### src/rtl/eth_rx_pkg.sv
// rtl/eth_rx_pkg.sv - shared Ethernet receive constants, FSM state type and CRC helpers
package eth_rx_pkg;

  localparam logic [7:0]  PREAMBLE_BYTE = 8'h55;
  localparam logic [7:0]  SFD_BYTE      = 8'hD5;

  // CRC-32 (IEEE 802.3), processed reflected / LSB-first
  localparam logic [31:0] CRC_POLY      = 32'h04C11DB7;
  localparam logic [31:0] CRC_INIT      = 32'hFFFFFFFF;
  // Register value left after running data plus a correct FCS through the CRC
  localparam logic [31:0] CRC_RESIDUE   = 32'hDEBB20E3;

  typedef enum logic [1:0] {
    ST_IDLE,
    ST_PREAMBLE,
    ST_DATA,
    ST_DROP
  } rx_state_e;

  // Bit-reverse a 32-bit word; turns the normal polynomial into its LSB-first form
  function automatic logic [31:0] reflect32(input logic [31:0] v);
    logic [31:0] r;
    for (int i = 0; i < 32; i++) begin
      r[i] = v[31-i];
    end
    return r;
  endfunction

endpackage

### src/rtl/eth_crc32_d8.sv
// rtl/eth_crc32_d8.sv - combinational CRC-32 update for one byte, LSB-first
module eth_crc32_d8
  import eth_rx_pkg::*;
(
  input  logic [31:0] crc_i,
  input  logic [7:0]  data_i,
  output logic [31:0] crc_o
);

  localparam logic [31:0] POLY_REFL = reflect32(CRC_POLY);

  // Eight serial LFSR steps unrolled, data bit 0 enters first
  always_comb begin
    crc_o = crc_i;
    for (int i = 0; i < 8; i++) begin
      if (crc_o[0] ^ data_i[i]) begin
        crc_o = (crc_o >> 1) ^ POLY_REFL;
      end else begin
        crc_o = crc_o >> 1;
      end
    end
  end

endmodule

### src/rtl/gmii_rx_frame_parser.sv
// rtl/gmii_rx_frame_parser.sv - strips preamble/SFD/FCS, checks CRC and length, emits payload stream
module gmii_rx_frame_parser
  import eth_rx_pkg::*;
#(
  parameter int MIN_LEN = 64,
  parameter int MAX_LEN = 1518,
  parameter int CNT_W   = 16
) (
  input  logic             clk,
  input  logic             rst_n,
  input  logic             gmii_rx_dv,
  input  logic             gmii_rx_stb,
  input  logic [7:0]       gmii_rxd,
  output logic [7:0]       m_data,
  output logic             m_valid,
  output logic             m_last,
  output logic             m_err,
  output logic [CNT_W-1:0] frame_ok_cnt,
  output logic [CNT_W-1:0] frame_err_cnt
);

  rx_state_e        state_q, state_d;
  logic [31:0]      crc_q, crc_d, crc_next;
  logic [15:0]      len_q, len_d;
  logic [4:0][7:0]  dl_q, dl_d;          // [0] newest, [4] oldest
  logic [2:0]       dl_cnt_q, dl_cnt_d;  // number of valid delay-line entries
  logic [7:0]       m_data_q, m_data_d;
  logic             m_valid_q, m_valid_d;
  logic             m_last_q, m_last_d;
  logic             m_err_q, m_err_d;
  logic [CNT_W-1:0] ok_cnt_q, ok_cnt_d;
  logic [CNT_W-1:0] err_cnt_q, err_cnt_d;
  logic             ok_inc, err_inc;
  logic             frame_bad;

  eth_crc32_d8 u_crc (
    .crc_i  (crc_q),
    .data_i (gmii_rxd),
    .crc_o  (crc_next)
  );

  // Verdict for the frame currently ending: FCS mismatch or illegal length
  always_comb begin
    frame_bad = (crc_q != CRC_RESIDUE)
              || (32'(len_q) < 32'(MIN_LEN))
              || (32'(len_q) > 32'(MAX_LEN));
  end

  // Next-state, datapath and output decode for the receive FSM
  always_comb begin
    state_d   = state_q;
    crc_d     = crc_q;
    len_d     = len_q;
    dl_d      = dl_q;
    dl_cnt_d  = dl_cnt_q;
    m_data_d  = m_data_q;
    m_valid_d = 1'b0;
    m_last_d  = 1'b0;
    m_err_d   = 1'b0;
    ok_inc    = 1'b0;
    err_inc   = 1'b0;

    unique case (state_q)
      ST_IDLE: begin
        if (gmii_rx_dv && gmii_rx_stb) begin
          state_d = (gmii_rxd == PREAMBLE_BYTE) ? ST_PREAMBLE : ST_DROP;
        end
      end

      ST_PREAMBLE: begin
        if (!gmii_rx_dv) begin
          state_d = ST_IDLE;
          err_inc = 1'b1;
        end else if (gmii_rx_stb) begin
          if (gmii_rxd == SFD_BYTE) begin
            state_d  = ST_DATA;
            crc_d    = CRC_INIT;
            len_d    = '0;
            dl_cnt_d = '0;
          end else if (gmii_rxd != PREAMBLE_BYTE) begin
            state_d = ST_DROP;
          end
        end
      end

      ST_DATA: begin
        if (!gmii_rx_dv) begin
          state_d  = ST_IDLE;
          dl_cnt_d = '0;
          if (dl_cnt_q == 3'd5) begin
            // Oldest entry is the last payload byte; the other four are the FCS
            m_valid_d = 1'b1;
            m_last_d  = 1'b1;
            m_data_d  = dl_q[4];
            m_err_d   = frame_bad;
            ok_inc    = !frame_bad;
            err_inc   = frame_bad;
          end else begin
            err_inc = 1'b1;
          end
        end else if (gmii_rx_stb) begin
          crc_d = crc_next;
          len_d = (len_q == 16'hFFFF) ? len_q : len_q + 16'd1;
          dl_d  = {dl_q[3:0], gmii_rxd};
          if (dl_cnt_q == 3'd5) begin
            m_valid_d = 1'b1;
            m_data_d  = dl_q[4];
          end else begin
            dl_cnt_d = dl_cnt_q + 3'd1;
          end
        end
      end

      ST_DROP: begin
        if (!gmii_rx_dv) begin
          state_d = ST_IDLE;
          err_inc = 1'b1;
        end
      end

      default: state_d = ST_IDLE;
    endcase
  end

  // Saturating statistics counters
  always_comb begin
    ok_cnt_d  = ok_cnt_q;
    err_cnt_d = err_cnt_q;
    if (ok_inc && (ok_cnt_q != {CNT_W{1'b1}})) begin
      ok_cnt_d = ok_cnt_q + CNT_W'(1);
    end
    if (err_inc && (err_cnt_q != {CNT_W{1'b1}})) begin
      err_cnt_d = err_cnt_q + CNT_W'(1);
    end
  end

  // State and datapath registers; reset abandons any frame in flight
  always_ff @(posedge clk or negedge rst_n) begin
    if (!rst_n) begin
      state_q   <= ST_IDLE;
      crc_q     <= CRC_INIT;
      len_q     <= '0;
      dl_q      <= '0;
      dl_cnt_q  <= '0;
      m_data_q  <= '0;
      m_valid_q <= 1'b0;
      m_last_q  <= 1'b0;
      m_err_q   <= 1'b0;
      ok_cnt_q  <= '0;
      err_cnt_q <= '0;
    end else begin
      state_q   <= state_d;
      crc_q     <= crc_d;
      len_q     <= len_d;
      dl_q      <= dl_d;
      dl_cnt_q  <= dl_cnt_d;
      m_data_q  <= m_data_d;
      m_valid_q <= m_valid_d;
      m_last_q  <= m_last_d;
      m_err_q   <= m_err_d;
      ok_cnt_q  <= ok_cnt_d;
      err_cnt_q <= err_cnt_d;
    end
  end

  assign m_data        = m_data_q;
  assign m_valid       = m_valid_q;
  assign m_last        = m_last_q;
  assign m_err         = m_err_q;
  assign frame_ok_cnt  = ok_cnt_q;
  assign frame_err_cnt = err_cnt_q;

endmodule

### config.mk
export PLATFORM = asap7
export DESIGN_NAME = gmii_rx_frame_parser
export DESIGN_NICKNAME = d
export VERILOG_FILES = /design/src/rtl/eth_rx_pkg.sv /design/src/rtl/eth_crc32_d8.sv /design/src/rtl/gmii_rx_frame_parser.sv
export SDC_FILE = /design/constraint.sdc
export NUM_CORES = 1
export LEC_CHECK = 0
export BUFFER_PORTS_ARGS = -buffer_cell BUFx2_ASAP7_75t_R
export CAP_MARGIN = 15
export CORE_MARGIN = 1.5
export CORE_UTILIZATION = 46
export CORNER = BC
export DETAILED_ROUTE_END_ITERATION = 7
export PLACE_DENSITY = 0.79
export SETUP_SLACK_MARGIN = 10.0
export SYNTH_ARGS = -nofsm -noshare
export SYNTH_HDL_FRONTEND = slang
export SYNTH_HIERARCHICAL = 1
export SYNTH_MINIMUM_KEEP_SIZE = 0
export SYNTH_SLANG_ARGS = --single-unit
### constraint.sdc
# times in ps, capacitances in fF
create_clock -name clk -period 260 [get_ports clk]
set_input_delay 26 -clock clk [delete_from_list [all_inputs] [get_ports clk]]
set_output_delay 26 -clock clk [all_outputs]
set_load 10 [all_outputs]
After elaboration in Yosys (flattened, before gate mapping)
Cells that the tools add are included.
- register bits: 136
- bits of input ports: 12
- output and inout bits: 43
- word-level logic and storage cells: 132
- $add $sub $neg: 4
- magnitude comparators: 2
- equal/unequal tests: 24
- mux-type cells: 55
- bitwise logic cells: 16
- reductions and logical operators: 16
- operators by type and width (kind ; number):
    2-to-1 mux 32 bit ; 13
    inverter 13 -> 14 bit ; 8
    2-to-1 mux 16 bit ; 6
    one-hot mux 32 bit (2 select lines) ; 1
    adder 16 x 1 -> 16 bit (second input constant) ; 3
    inequality test 16 bit (second input constant) ; 2
    inequality test 32 bit (second input constant) ; 1
    one-hot mux 16 bit (2 select lines) ; 1
    2-to-1 mux 8 bit ; 3
    2-to-1 mux 3 bit ; 6
    equality test 16 bit (second input constant) ; 1
    > comparator 16 x 11 -> 1 bit (second input constant) ; 1
    less-than comparator 16 x 7 -> 1 bit (second input constant) ; 1
    inequality test 2 bit (second input constant) ; 8
    2-to-1 mux 1 bit ; 15
    2-to-1 mux 2 bit ; 7
    AND reduction 6 bit ; 2
    inequality test 3 bit (second input constant) ; 3
    equality test 8 x 7 -> 1 bit (second input constant) ; 1
    equality test 8 bit (second input constant) ; 1
    inequality test 8 x 7 -> 1 bit (second input constant) ; 1
    bitwise XOR 1 bit ; 8
    AND reduction 7 bit ; 1
    one-hot mux 2 bit (3 select lines) ; 1
    17 further kinds ; 22

Longest topological paths before layout
Gate-level depths: netlist of the first run.
- word-level depth: 19
- gate-level depth with buffers: 9
- mapped depth without buffers: 8

Cells and area by module
Netlist of the first run, hierarchy kept.
- by module, submodules not included (module ; times used ; cells an instance ; area an instance (um^2) ; seq. area each (um^2)):
    gmii_rx_frame_parser ; 1 ; 649 ; 96.913 ; 51.555
    eth_crc32_d8 ; 1 ; 72 ; 11.635 ; 0.000

Worst setup path before layout of the first run
Ideal clock, no wire load.
- path type: register to register
- start: register err_cnt_q[1] (netlist: frame_err_cnt[1])
- end: register err_cnt_q[0] (netlist: frame_err_cnt[0])
- setup time: 16.3 ps
- arrival: 249.4 ps
- required time: 243.7 ps
- path slack: -5.7 ps
- cell stages (with the launch flop): 9
- path buffers: 1
- period minus slack after synthesis: 265.7 ps
- path through: DFFASRHQNx1 OR4x1 OR4x1 OR3x1 OR5x1 NAND2x1 OR2x2 BUFx6f XNOR2x1
- longest elaborated chain between the ends: 2
- RTL lines (item ; line ; text):
    start, declared ; gmii_rx_frame_parser.sv:32 ; logic [CNT_W-1:0] err_cnt_q, err_cnt_d;
    start signal, assigned ; gmii_rx_frame_parser.sv:162 ; err_cnt_q <= err_cnt_d;
    inequality test 16 bit ; gmii_rx_frame_parser.sv:132 ; if (err_inc && (err_cnt_q != {CNT_W{1'b1}})) begin
    logical AND 1 bit ; gmii_rx_frame_parser.sv:132 ;
Every way passes these cells.
A chain may end at the register's enable or synchronous reset.

Worst setup path in the final report of the first run
- start: register crc_q[6]
- end: register ok_cnt_q[8] (netlist: frame_ok_cnt[8])
- longest elaborated chain between the ends: 8
- RTL lines (item ; line ; text):
    start, declared ; gmii_rx_frame_parser.sv:23 ; logic [31:0] crc_q, crc_d, crc_next;
    start signal, assigned ; gmii_rx_frame_parser.sv:153 ; crc_q <= crc_d;
    inequality test 32 bit ; gmii_rx_frame_parser.sv:44 ; frame_bad = (crc_q != CRC_RESIDUE)
    logical OR 1 bit ; gmii_rx_frame_parser.sv:45 ; || (32'(len_q) < 32'(MIN_LEN))
    logical OR 1 bit ; gmii_rx_frame_parser.sv:46 ; || (32'(len_q) > 32'(MAX_LEN));
    zero test 1 bit ; gmii_rx_frame_parser.sv:96 ; ok_inc = !frame_bad;
    2-to-1 mux 1 bit ; gmii_rx_frame_parser.sv:90 ; if (dl_cnt_q == 3'd5) begin
    2-to-1 mux 1 bit ; gmii_rx_frame_parser.sv:87 ; if (!gmii_rx_dv) begin
    2-to-1 mux 1 bit ; gmii_rx_frame_parser.sv:63 ; unique case (state_q)
    logical AND 1 bit ; gmii_rx_frame_parser.sv:129 ; if (ok_inc && (ok_cnt_q != {CNT_W{1'b1}})) begin
    end signal, assigned ; gmii_rx_frame_parser.sv:161 ; ok_cnt_q <= ok_cnt_d;
    end, declared ; gmii_rx_frame_parser.sv:31 ; logic [CNT_W-1:0] ok_cnt_q, ok_cnt_d;
Every way passes these cells.

==> results of run 1 <==
## synth_stat cells, types with 4 or more instances
library cell | count | area [sq um]
AND2x2 | 38 | 3.324
AND3x1 | 16 | 1.400
AND4x1 | 18 | 1.837
AND5x1 | 5 | 0.5832
AO21x1 | 26 | 2.274
AOI21x1 | 38 | 4.432
AOI22x1 | 32 | 4.666
BUFx2 | 24 | 1.750
DFFASRHQNx1 | 136 | 51.55
INVx1 | 140 | 6.124
NAND2x1 | 20 | 1.750
NOR2x1 | 20 | 1.750
OA21x2 | 29 | 2.960
OAI21x1 | 17 | 1.983
OAI22x1 | 4 | 0.5832
OR2x2 | 7 | 0.6124
OR3x1 | 21 | 1.837
OR4x1 | 23 | 2.347
OR5x1 | 5 | 0.5832
XNOR2x1 | 22 | 3.849
XNOR2x2 | 60 | 9.623
XOR2x2 | 5 | 0.8019
## timing repair
action	4_1_cts	5_1_grt
resized for setup	0	2
hold buffers	23	0
setup buffers	3	3
endpoints found under the setup margin	5	16
hold endpoints to repair	16	0
pin swaps	1	1
## logic make-up after synthesis
logic type | after synthesis
AOI/OAI and AO/OA | 152
xor gates and xnor gates | 88
buffers and inverters | 169
DFF | 136
other | 1
and+or+nand+nor | 175
## worst max-delay path, stage by stage (launching register included)
cell         delay [ps]
DFFASRHQNx1          46
INVx2                10
AND4x1               22
AND5x1               33
AND5x1               32
AND5x2               40
AND3x1               26
XNOR2x2              23
## power by group through the flow
stage / Combinational, W / Sequential (W) / Clock (W)
3_5_place_dp: 0.00266 / 0.00131 / 0
6_report: 0.00268 / 0.00129 / 0.000817
3_3_place_gp: 0.00263 / 0.00130 / 0
5_1_grt: 0.00278 / 0.00131 / 0.000849
4_1_cts: 0.00268 / 0.00129 / 0.000823
2_1_floorplan: 0.00234 / 0.00130 / 0
## through the flow
| stage | instance area, sq um | utilization | hold WS (ps) |
|---|---|---|---|
| finish | 132.2 | 0.5702 | 4.720 |
| global route | 132.2 | 0.5702 | 1.167 |
| CTS | 131.8 | 0.5682 | 3.040 |
| detailed placement | 123.6 | 0.5331 | 38.26 |
| global placement | 123.6 | 0.5331 | 37.78 |
| floorplan | 114.8 | - | 0.2083 |
## cell usage in the layout (no fill, tap or decap), types with 2 or more instances in the layout
| cell type | instances |
|---|---|
| AO21x1 | 26 |
| OA21x2 | 29 |
| BUFx2 | 76 |
| OR5x1 | 5 |
| XOR2x2 | 5 |
| AND3x1 | 15 |
| AND4x1 | 18 |
| DFFASRHQNx1 | 136 |
| INVx4 | 2 |
| AND5x1 | 4 |
| CKINVDCx6p67 | 4 |
| XNOR2x2 | 60 |
| INVx5 | 5 |
| INVx3 | 2 |
| INVx2 | 3 |
| NOR2x1 | 19 |
| AOI21x1 | 38 |
| XNOR2x1 | 22 |
| NAND2x1 | 20 |
| BUFx6f | 7 |
| AOI211x1 | 2 |
| BUFx10 | 16 |
| OR2x2 | 6 |
| OR4x1 | 23 |
| INVx1 | 138 |
| AOI22x1 | 32 |
| OAI21x1 | 17 |
| OA211x2 | 3 |
| BUFx3 | 41 |
| NAND3x1 | 2 |
| OR3x1 | 21 |
| TIEHIx1 | 136 |
| OAI22x1 | 4 |
| AND2x2 | 38 |
## worst paths after layout
kind / cells past startpoint / slack [ps] / endpoint / from
max in group asynchronous: 4 / 175 / dl_q[4] / rst_n
min in group asynchronous: 3 / 11 / len_q[10] / rst_n
setup reg to reg: 7 / 10 / frame_ok_cnt[8] / crc_q[6]
hold / removal: 4 / 5 / dl_q[3] / gmii_rxd[3]
hold reg to reg: 1 / 36 / dl_q[36] / dl_q[28]
setup / recovery: 7 / 10 / frame_ok_cnt[8] / crc_q[6]
## per-layer routing
layer  part of all wire  track usage  up-vias
M3                 0.52       0.1474      403
M6                    0            0        0
M5                0.023      0.01868        0
M7                    0            0        -
M2                 0.36       0.1658     3991
M4                0.090      0.01746       54
M1                    -            -     2676
## registers in the layout, indices dropped and copies added (netlist names)
signal         count
dl_q              40
m_valid            1
crc_q             32
len_q             16
m_err              1
m_last             1
m_data             8
state_q            2
dl_cnt_q           3
frame_err_cnt     16
frame_ok_cnt      16
## area by class of cell
class	instances	share of cell area
tie	136	0.04499
sequential	136	0.3899
clock inverter	14	0.01930
inverter	141	0.04697
tap	112	0.02470
clock buffer	18	0.02724
timing repair buffer	124	0.07675
multi-input combinational	415	0.3702
==> results.toml, run 1 <==
[yosys]
synthArstFlopShare = 1.000
synthXorXnorAreaFrac = 0.1331
synth_compound_area_frac = 0.1641
synth_cell_types = 31
synth-simple-area-share = 0.1506
yosys_warnings = 33
synth_comb_area_leader = "compound AO/OA/AOI/OAI gates"
ys.flop_type = "DFFASRHQNx1"
synth_fa_ha_area_frac = 0
syn_avg_cell_area_sq_um = 0.1506
netlist_area_sq_um = 108.5
synthCells = 721
yosysSeqAreaShare = 0.4749
ys_seq_elements = 136

[floorplanning]
num_rows = 56
die_w_um = 18.36
coreArea_sq_um = 231.9
dieHeight_um = 18.36
initial_core_util = 0.4681
io_pins = 55
dieArea_sq_um = 337.1

[power_and_ir_drop]
power_w = 0.004782
clkPwrFrac = 0.171
power_frac_comb = 0.560
seq_power_share = 0.269
p_sw_w = 0.001881
p_int_w = 0.002901
p_per_area_nw_per_um2 = 36170
ir_drop_mv = 19.95
p_sw_frac = 0.3934
total_leakage_power_nw = 71.86

[timing]
setup_slack_ps = 9.814
finClkSkew_ps = 4.419
worst_pin_slew_ps = 159.4
rsz0062_at_grt = "true"
hold_viol_final = 0
fin_crit_ps = 250.2
finalSetupTns_ps = 0
fin_crit_sh = 0.9623
setup_viol = 0
finalMaxSlewViolations = 0
fmax_ghz = 3.997
max-slew-margin-rel = 0.5020

[cts]
cts_buffers = 17
path_clk_slew_ps = 13
insertion_delay_ps = 63
root_buffer = "BUFx4"
ctsLongestPathBuffers = 2
cts.sinks = 136
h-tree-depth = 4
cts_tree = "built"

[final_layout]
stdcell_count = 1096
antenna_cells = 0
layout-drive-gt1-share = 0.3100
fillers = 1075
nNetsFinal = 983
seq_area_sq_um = 51.55
area_growth_pct = 21.81
multi_input_area_sq_um = 48.95

[setup_path]
crit_path_start_kind = "register"
crit_arrival_ps = 298
worstPathRequired_ps = 307
critPathCaptureType = "register"
worstSetupPathType = "register to register"
worstPathMaxFanout = 13

[placement]
io_buffers = 54
globalplace.congestion = 0.5805
dp_hpwl_um = 1445
dp_cells = 1035
dp_slack_ps = 6.456

[status]
outcome = "complete, no violations"

[route]
route.m4.wl_um = 176
drc = 0
routedWlPerCell_um = 1.782
dr.pass1.iters = 4
vias = 7124
drt_iter0_markers = 252
wl_m3_um = 1019
wirelength_um = 1953
drtAntennaViolNets = 0
viasPerCell = 6.500
wl_m2_um = 712

[min_path]
hp-class = "input port to register"

[global_route]
grt_pass1_wl_um = 3215
grtUsageTotal = 0.07153
grt-ovfl-total = 0
grt_pass1_vias = 6589
grt_start_max_net_pins = 46

[run]
cap_viol_max_count = 0
Note: power is estimated with default switching activity, not from simulation.
==> run 2, diff against run 1 <==
--- a/config.mk
+++ b/config.mk
@@ -12,7 +12,9 @@
 export CORNER = BC
 export DETAILED_ROUTE_END_ITERATION = 7
 export PLACE_DENSITY = 0.79
+export REMOVE_ABC_BUFFERS = 1
 export SETUP_SLACK_MARGIN = 10.0
+export SLEW_MARGIN = 20
 export SYNTH_ARGS = -nofsm -noshare
 export SYNTH_HDL_FRONTEND = slang
 export SYNTH_HIERARCHICAL = 1
==> run 2 against run 1 <==
  * Clock power rose by 0.5%
  * Via count rose by 1.7%
  * Sequential power barely moved
  * Clock skew rose by 1.4 ps
  * Cell area rose by 0.72%
  * Wire length rose by 2.7%
  * Core utilization rose by 0.41 points
  * Setup slack improved by 2.9 ps
  * Global-route usage rose by 0.11 points
  * Critical path depth did not move
  * Register-to-register slack improved by 3 ps
  * Die area did not move
  * Largest cell class unchanged
  * Highest routed layer unchanged
==> results.toml, run 2 (synthesized netlist as in run 1, its figures left out) <==
[status]
outcome = "complete, no violations"

[final_layout]
stdcell_count = 1109
layout-drive-gt1-share = 0.3210
largest-register = "dl_q"
layout_commonest_cell = "INVx1"
final_util = 0.5743
largest_registers = "dl_q (40), crc_q (32)"
area_growth_pct = 22.69
largest_reg_flops = 40
fillers = 1094
antenna_cells = 0
stdcell_area_sq_um = 133.2
nNetsFinal = 996
layout_common_cells = "INVx1 (138), DFFASRHQNx1 (136), TIEHIx1 (136)"

[setup_path]
critPathCaptureType = "register"
critPathMaxStageDelay_ps = 44
worstSetupPathType = "register to register"
crit_chain = "OR4x1 -> OR4x1 -> OR3x1 -> OR5x1 -> BUFx6f -> AND4x1 -> XNOR2x2"
worstPathRequired_ps = 308
r2r_cells = 7
crit_cells = 7
crit_path_frequent_cell = "OR4x1"
worstPathMaxFanout = 11
cp_slowest_cell = "DFFASRHQNx1"
crit_arrival_ps = 296
critPathBufInv = 1
crit_family = "simple AND/OR/NAND/NOR gates"
crit_path_start_kind = "register"

[cts]
cts_buffers = 17
path_clk_slew_ps = 13
cts_tree = "built"
ctsLongestPathBuffers = 2
h-tree-depth = 4
root_buffer = "BUFx4"
cts.sinks = 136
insertion_delay_ps = 64

[power_and_ir_drop]
total_leakage_power_nw = 73.44
ir_drop_mv = 14.66
p_int_w = 0.002968
clkPwrFrac = 0.170
seq_power_share = 0.267
p_per_area_nw_per_um2 = 36300
power_frac_comb = 0.564
p_sw_frac = 0.3860
p_sw_w = 0.001866

[route]
drtAntennaViolNets = 0
routedWlPerCell_um = 1.809
vias = 7244
dr.pass1.iters = 4
route.m4.wl_um = 153
drt_iter0_markers = 149
drc = 0
routed.top_layer = "M5"
wl_m2_um = 743
wl_m3_um = 1062
viasPerCell = 6.532
wirelength_um = 2006

[timing]
fin_crit_ps = 247.3
finClkSkew_ps = 5.869
hold_viol_final = 0
finalMaxSlewViolations = 0
whs_ps = 3.661
fin_crit_sh = 0.9512
rsz0062_at_grt = "true"
setup_viol = 0
max-slew-margin-rel = 0.6128
worst_pin_slew_ps = 123.9
fmax_ghz = 4.044

[placement]
globalplace.congestion = 0.5405
dp_hpwl_um = 1393
io_buffers = 54
dp_cells = 1035
post_dp_cell_area_sq_um = 123.7

[min_path]
hp-class = "input port to register"
holdPathStages = 4

[floorplanning]
dieHeight_um = 18.36
initial_core_util = 0.4681
coreArea_sq_um = 231.9
io_pins = 55
num_rows = 56
die_w_um = 18.36
dieArea_sq_um = 337.1

[global_route]
grt_pass1_vias = 6638
grt-ovfl-total = 0
grt_start_max_net_pins = 81
grt_pass1_wl_um = 3258
grtUsageTotal = 0.07259

[run]
cap_viol_max_count = 0
## run 2: path summary, 6_finish.rpt
kind	from	endpoint	slack, ps
max in group asynchronous	rst_n	crc_q[2]	188
max	frame_err_cnt[3]	frame_err_cnt[9]	13
min	gmii_rxd[6]	dl_q[6]	4
max reg2reg	frame_err_cnt[3]	frame_err_cnt[9]	13
min reg2reg	dl_q[22]	dl_q[30]	36
min in group asynchronous	rst_n	crc_q[11]	9
## run 2: worst reg2reg max path: cells and delay by family, from the launching register on
kind / cells / stage delay [ps]
AND/OR/NAND/NOR: 5 / 148
flip-flops: 1 / 44
XOR/XNOR: 1 / 22
buffers and inverters: 1 / 19
## run 2: routing by layer
metal  up-vias  track usage
M1        2700            -
M2        4107       0.1682
M3         382       0.1499
M4          55      0.01700
M5           0      0.01951
M6           0            0
M7           -            0
## run 2: what timing repair did
action	in CTS	in global routing
hold endpoints to repair	32	0
pin swaps	3	7
resized for setup	5	3
setup buffers	4	14
hold buffers	23	0
gates cloned	1	0
setup endpoints to repair	6	14
## run 2: final cells by class
| type | count | area (sq um) | area share |
|---|---|---|---|
| sequential | 136 | 51.55 | 0.3871 |
| multi-input combinational | 415 | 49.40 | 0.3709 |
| timing repair buffer | 137 | 11.45 | 0.08594 |
| inverter | 141 | 6.211 | 0.04664 |
| tie | 136 | 5.949 | 0.04467 |
| clock buffer | 21 | 4.141 | 0.03109 |
| tap | 112 | 3.266 | 0.02452 |
| clock inverter | 11 | 1.210 | 0.009087 |
## run 2: power by group through the flow
| stage | registers (W) | clock network, W | logic, W |
|---|---|---|---|
| 2_1_floorplan | 0.00132 | 0 | 0.00232 |
| 3_3_place_gp | 0.00130 | 0 | 0.00263 |
| 3_5_place_dp | 0.00130 | 0 | 0.00266 |
| 4_1_cts | 0.00129 | 0.000826 | 0.00269 |
| 5_1_grt | 0.00130 | 0.000855 | 0.00283 |
| 6_report | 0.00129 | 0.000821 | 0.00272 |
## run 2: per-stage QoR
step                setup slack (ps)  setup TNS (ps)  power, W
finish                         12.69               0  0.004834
global route                   9.948               0  0.004992
CTS                            9.962               0  0.004802
detailed placement             5.960               0  0.003966
global placement               8.402               0  0.003935
floorplan                     -282.9          -12344  0.003639
==> run 3, diff against run 2 <==
--- a/config.mk
+++ b/config.mk
@@ -5,9 +5,9 @@
 export SDC_FILE = /design/constraint.sdc
 export NUM_CORES = 1
 export LEC_CHECK = 0
-export BUFFER_PORTS_ARGS = -buffer_cell BUFx2_ASAP7_75t_R
+export BUFFER_PORTS_ARGS = -buffer_cell BUFx4_ASAP7_75t_R
 export CAP_MARGIN = 15
-export CORE_MARGIN = 1.5
+export CORE_MARGIN = 2
 export CORE_UTILIZATION = 46
 export CORNER = BC
 export DETAILED_ROUTE_END_ITERATION = 7
==> run 3 against run 2 <==
  * Cell area is 1.3% higher
  * Die area rose by 11%
  * Highest routed layer unchanged
  * Largest cell class unchanged
  * Sequential power barely moved
  * Count of clock-buffer cells in the layout fell by 3
  * Power is essentially flat
==> results.toml, run 3 (synthesized netlist as in run 1, its figures left out) <==
[final_layout]
largest-register = "dl_q"
largest_registers = "dl_q (40), crc_q (32)"
layout_commonest_cell = "INVx1"
layout_common_cells = "INVx1 (138), DFFASRHQNx1 (136), TIEHIx1 (136)"
layout-drive-gt1-share = 0.3162
largest_reg_flops = 40
antenna_cells = 0
nNetsFinal = 989
stdcell_count = 1102
area_growth_pct = 24.32

[global_route]
grt_pass1_wl_um = 3222
grtUsageTotal = 0.06556
grt_pass1_vias = 6627
grt_start_max_net_pins = 81
grt-ovfl-total = 0

[floorplanning]
coreArea_sq_um = 231.1
dieHeight_um = 19.36
io_pins = 55
die_w_um = 19.36
num_rows = 56
initial_core_util = 0.4698
dieArea_sq_um = 374.8

[placement]
globalplace.congestion = 0.5509
io_buffers = 54
dp_hpwl_um = 1387
dp_cells = 1028

[route]
drc = 0
dr.pass1.iters = 4
drtAntennaViolNets = 0
vias = 7227
wirelength_um = 1987
drt_iter0_markers = 217
routedWlPerCell_um = 1.803
viasPerCell = 6.558

[timing]
hold_viol_final = 0
worst_pin_slew_ps = 137.5
max-slew-margin-rel = 0.5703
finClkSkew_ps = 4.544
finalMaxSlewViolations = 0
rsz0062_at_grt = "true"
fmax_ghz = 4.005
fin_crit_ps = 249.7
setup_viol = 0
fin_crit_sh = 0.9604

[setup_path]
critPathMaxStageDelay_ps = 52
cp_slowest_cell = "DFFASRHQNx1"
worstPathMaxFanout = 16
worstSetupPathType = "register to register"
worstPathRequired_ps = 307
critPathCaptureType = "register"
crit_arrival_ps = 297
crit_path_frequent_cell = "OAI21x1"
crit_chain = "OR5x1 -> OR3x1 -> OR2x2 -> OAI21x1 -> OA21x2 -> BUFx3 -> OAI21x1 -> NAND2x1"
crit_path_start_kind = "register"

[run]
cap_viol_max_count = 0

[power_and_ir_drop]
power_w = 0.004836
ir_drop_mv = 16.10
total_leakage_power_nw = 75.66
p_per_area_nw_per_um2 = 35830

[status]
outcome = "complete, no violations"

[min_path]
hp-class = "input port to asynchronous set/reset pin"

[cts]
cts_buffers = 17
cts_tree = "built"
h-tree-depth = 4
path_clk_slew_ps = 13
root_buffer = "BUFx4"
insertion_delay_ps = 64
cts.sinks = 136
ctsLongestPathBuffers = 2
## run 3: cell count changes in the layout (fill, tap and decap cells not counted), sizes merged
cell / before / now
INV: 151 / 150
BUF: 158 / 148
CKINVDC: 1 / 5
## run 3: final cells by class
| cell class | instances | area (sq um) |
|---|---|---|
| repair buffers | 130 | 12.44 |
| well taps | 112 | 3.266 |
| fillers | 1097 | 96.11 |
| clock inverters | 14 | 2.595 |
| flip-flops and latches | 136 | 51.55 |
| tie cells | 136 | 5.949 |
| multi-input cells | 415 | 49.34 |
| inverters | 141 | 6.211 |
| clock buffers | 18 | 3.601 |
## run 3: what timing repair did
item / in CTS / in global routing
pin swaps: 5 / 8
setup buffers: 6 / 11
resized for setup: 6 / 2
hold buffers: 22 / 1
hold endpoints to repair: 36 / 7
gates cloned: 1 / 1
setup endpoints to repair: 9 / 13
## run 3: worst paths after layout
check                             from         to  slack [ps]  cells after the start
hold / removal                   rst_n  m_data[7]           7                      4
hold reg to reg               dl_q[18]   dl_q[26]          36                      1
setup reg to reg              len_q[4]  len_q[12]          10                      8
setup / recovery              len_q[4]  len_q[12]          10                      8
min in group clk           gmii_rxd[3]    dl_q[3]           8                      4
max in group asynchronous        rst_n  crc_q[19]         180                      4
## run 3: routing by layer
metal / track usage / wire length [um]
M4: 0.01567 / 175
M2: 0.1468 / 713
M3: 0.1384 / 1048
M7: 0 / 0
M5: 0.01795 / 48
M6: 0 / 0
## run 3: critical path: cells and delay by family, from the launching register on
family / cells / cell delay [ps]
and+or+nand+nor: 4 / 100
AOI/OAI and AO/OA: 3 / 54
buffers and inverters: 1 / 21
DFF: 1 / 52
## run 3: per-stage QoR
step                        util  TNS, ps  instance area (sq um)  setup WS (ps)  hold slack (ps)
after global routing      0.5840        0                  135.0          8.561            3.175
after global placement    0.5394        0                  124.6          4.112            37.96
after detailed placement  0.5394        0                  124.6         0.1366            38.43
after floorplan                -   -12344                  112.3         -282.9           0.2083
final                     0.5840        0                  135.0          10.30            7.231
after CTS                 0.5787        0                  133.7          10.66            2.346
## run 3: power by group
| part | internal [W] | total (W) | switching, W |
|---|---|---|---|
| logic | 0.00144 | 0.00273 | 0.00129 |
| clock network | 0.000435 | 0.000819 | 0.000385 |
| registers | 0.00108 | 0.00129 | 0.000213 |
| total | 0.00295 | 0.00484 | 0.00189 |
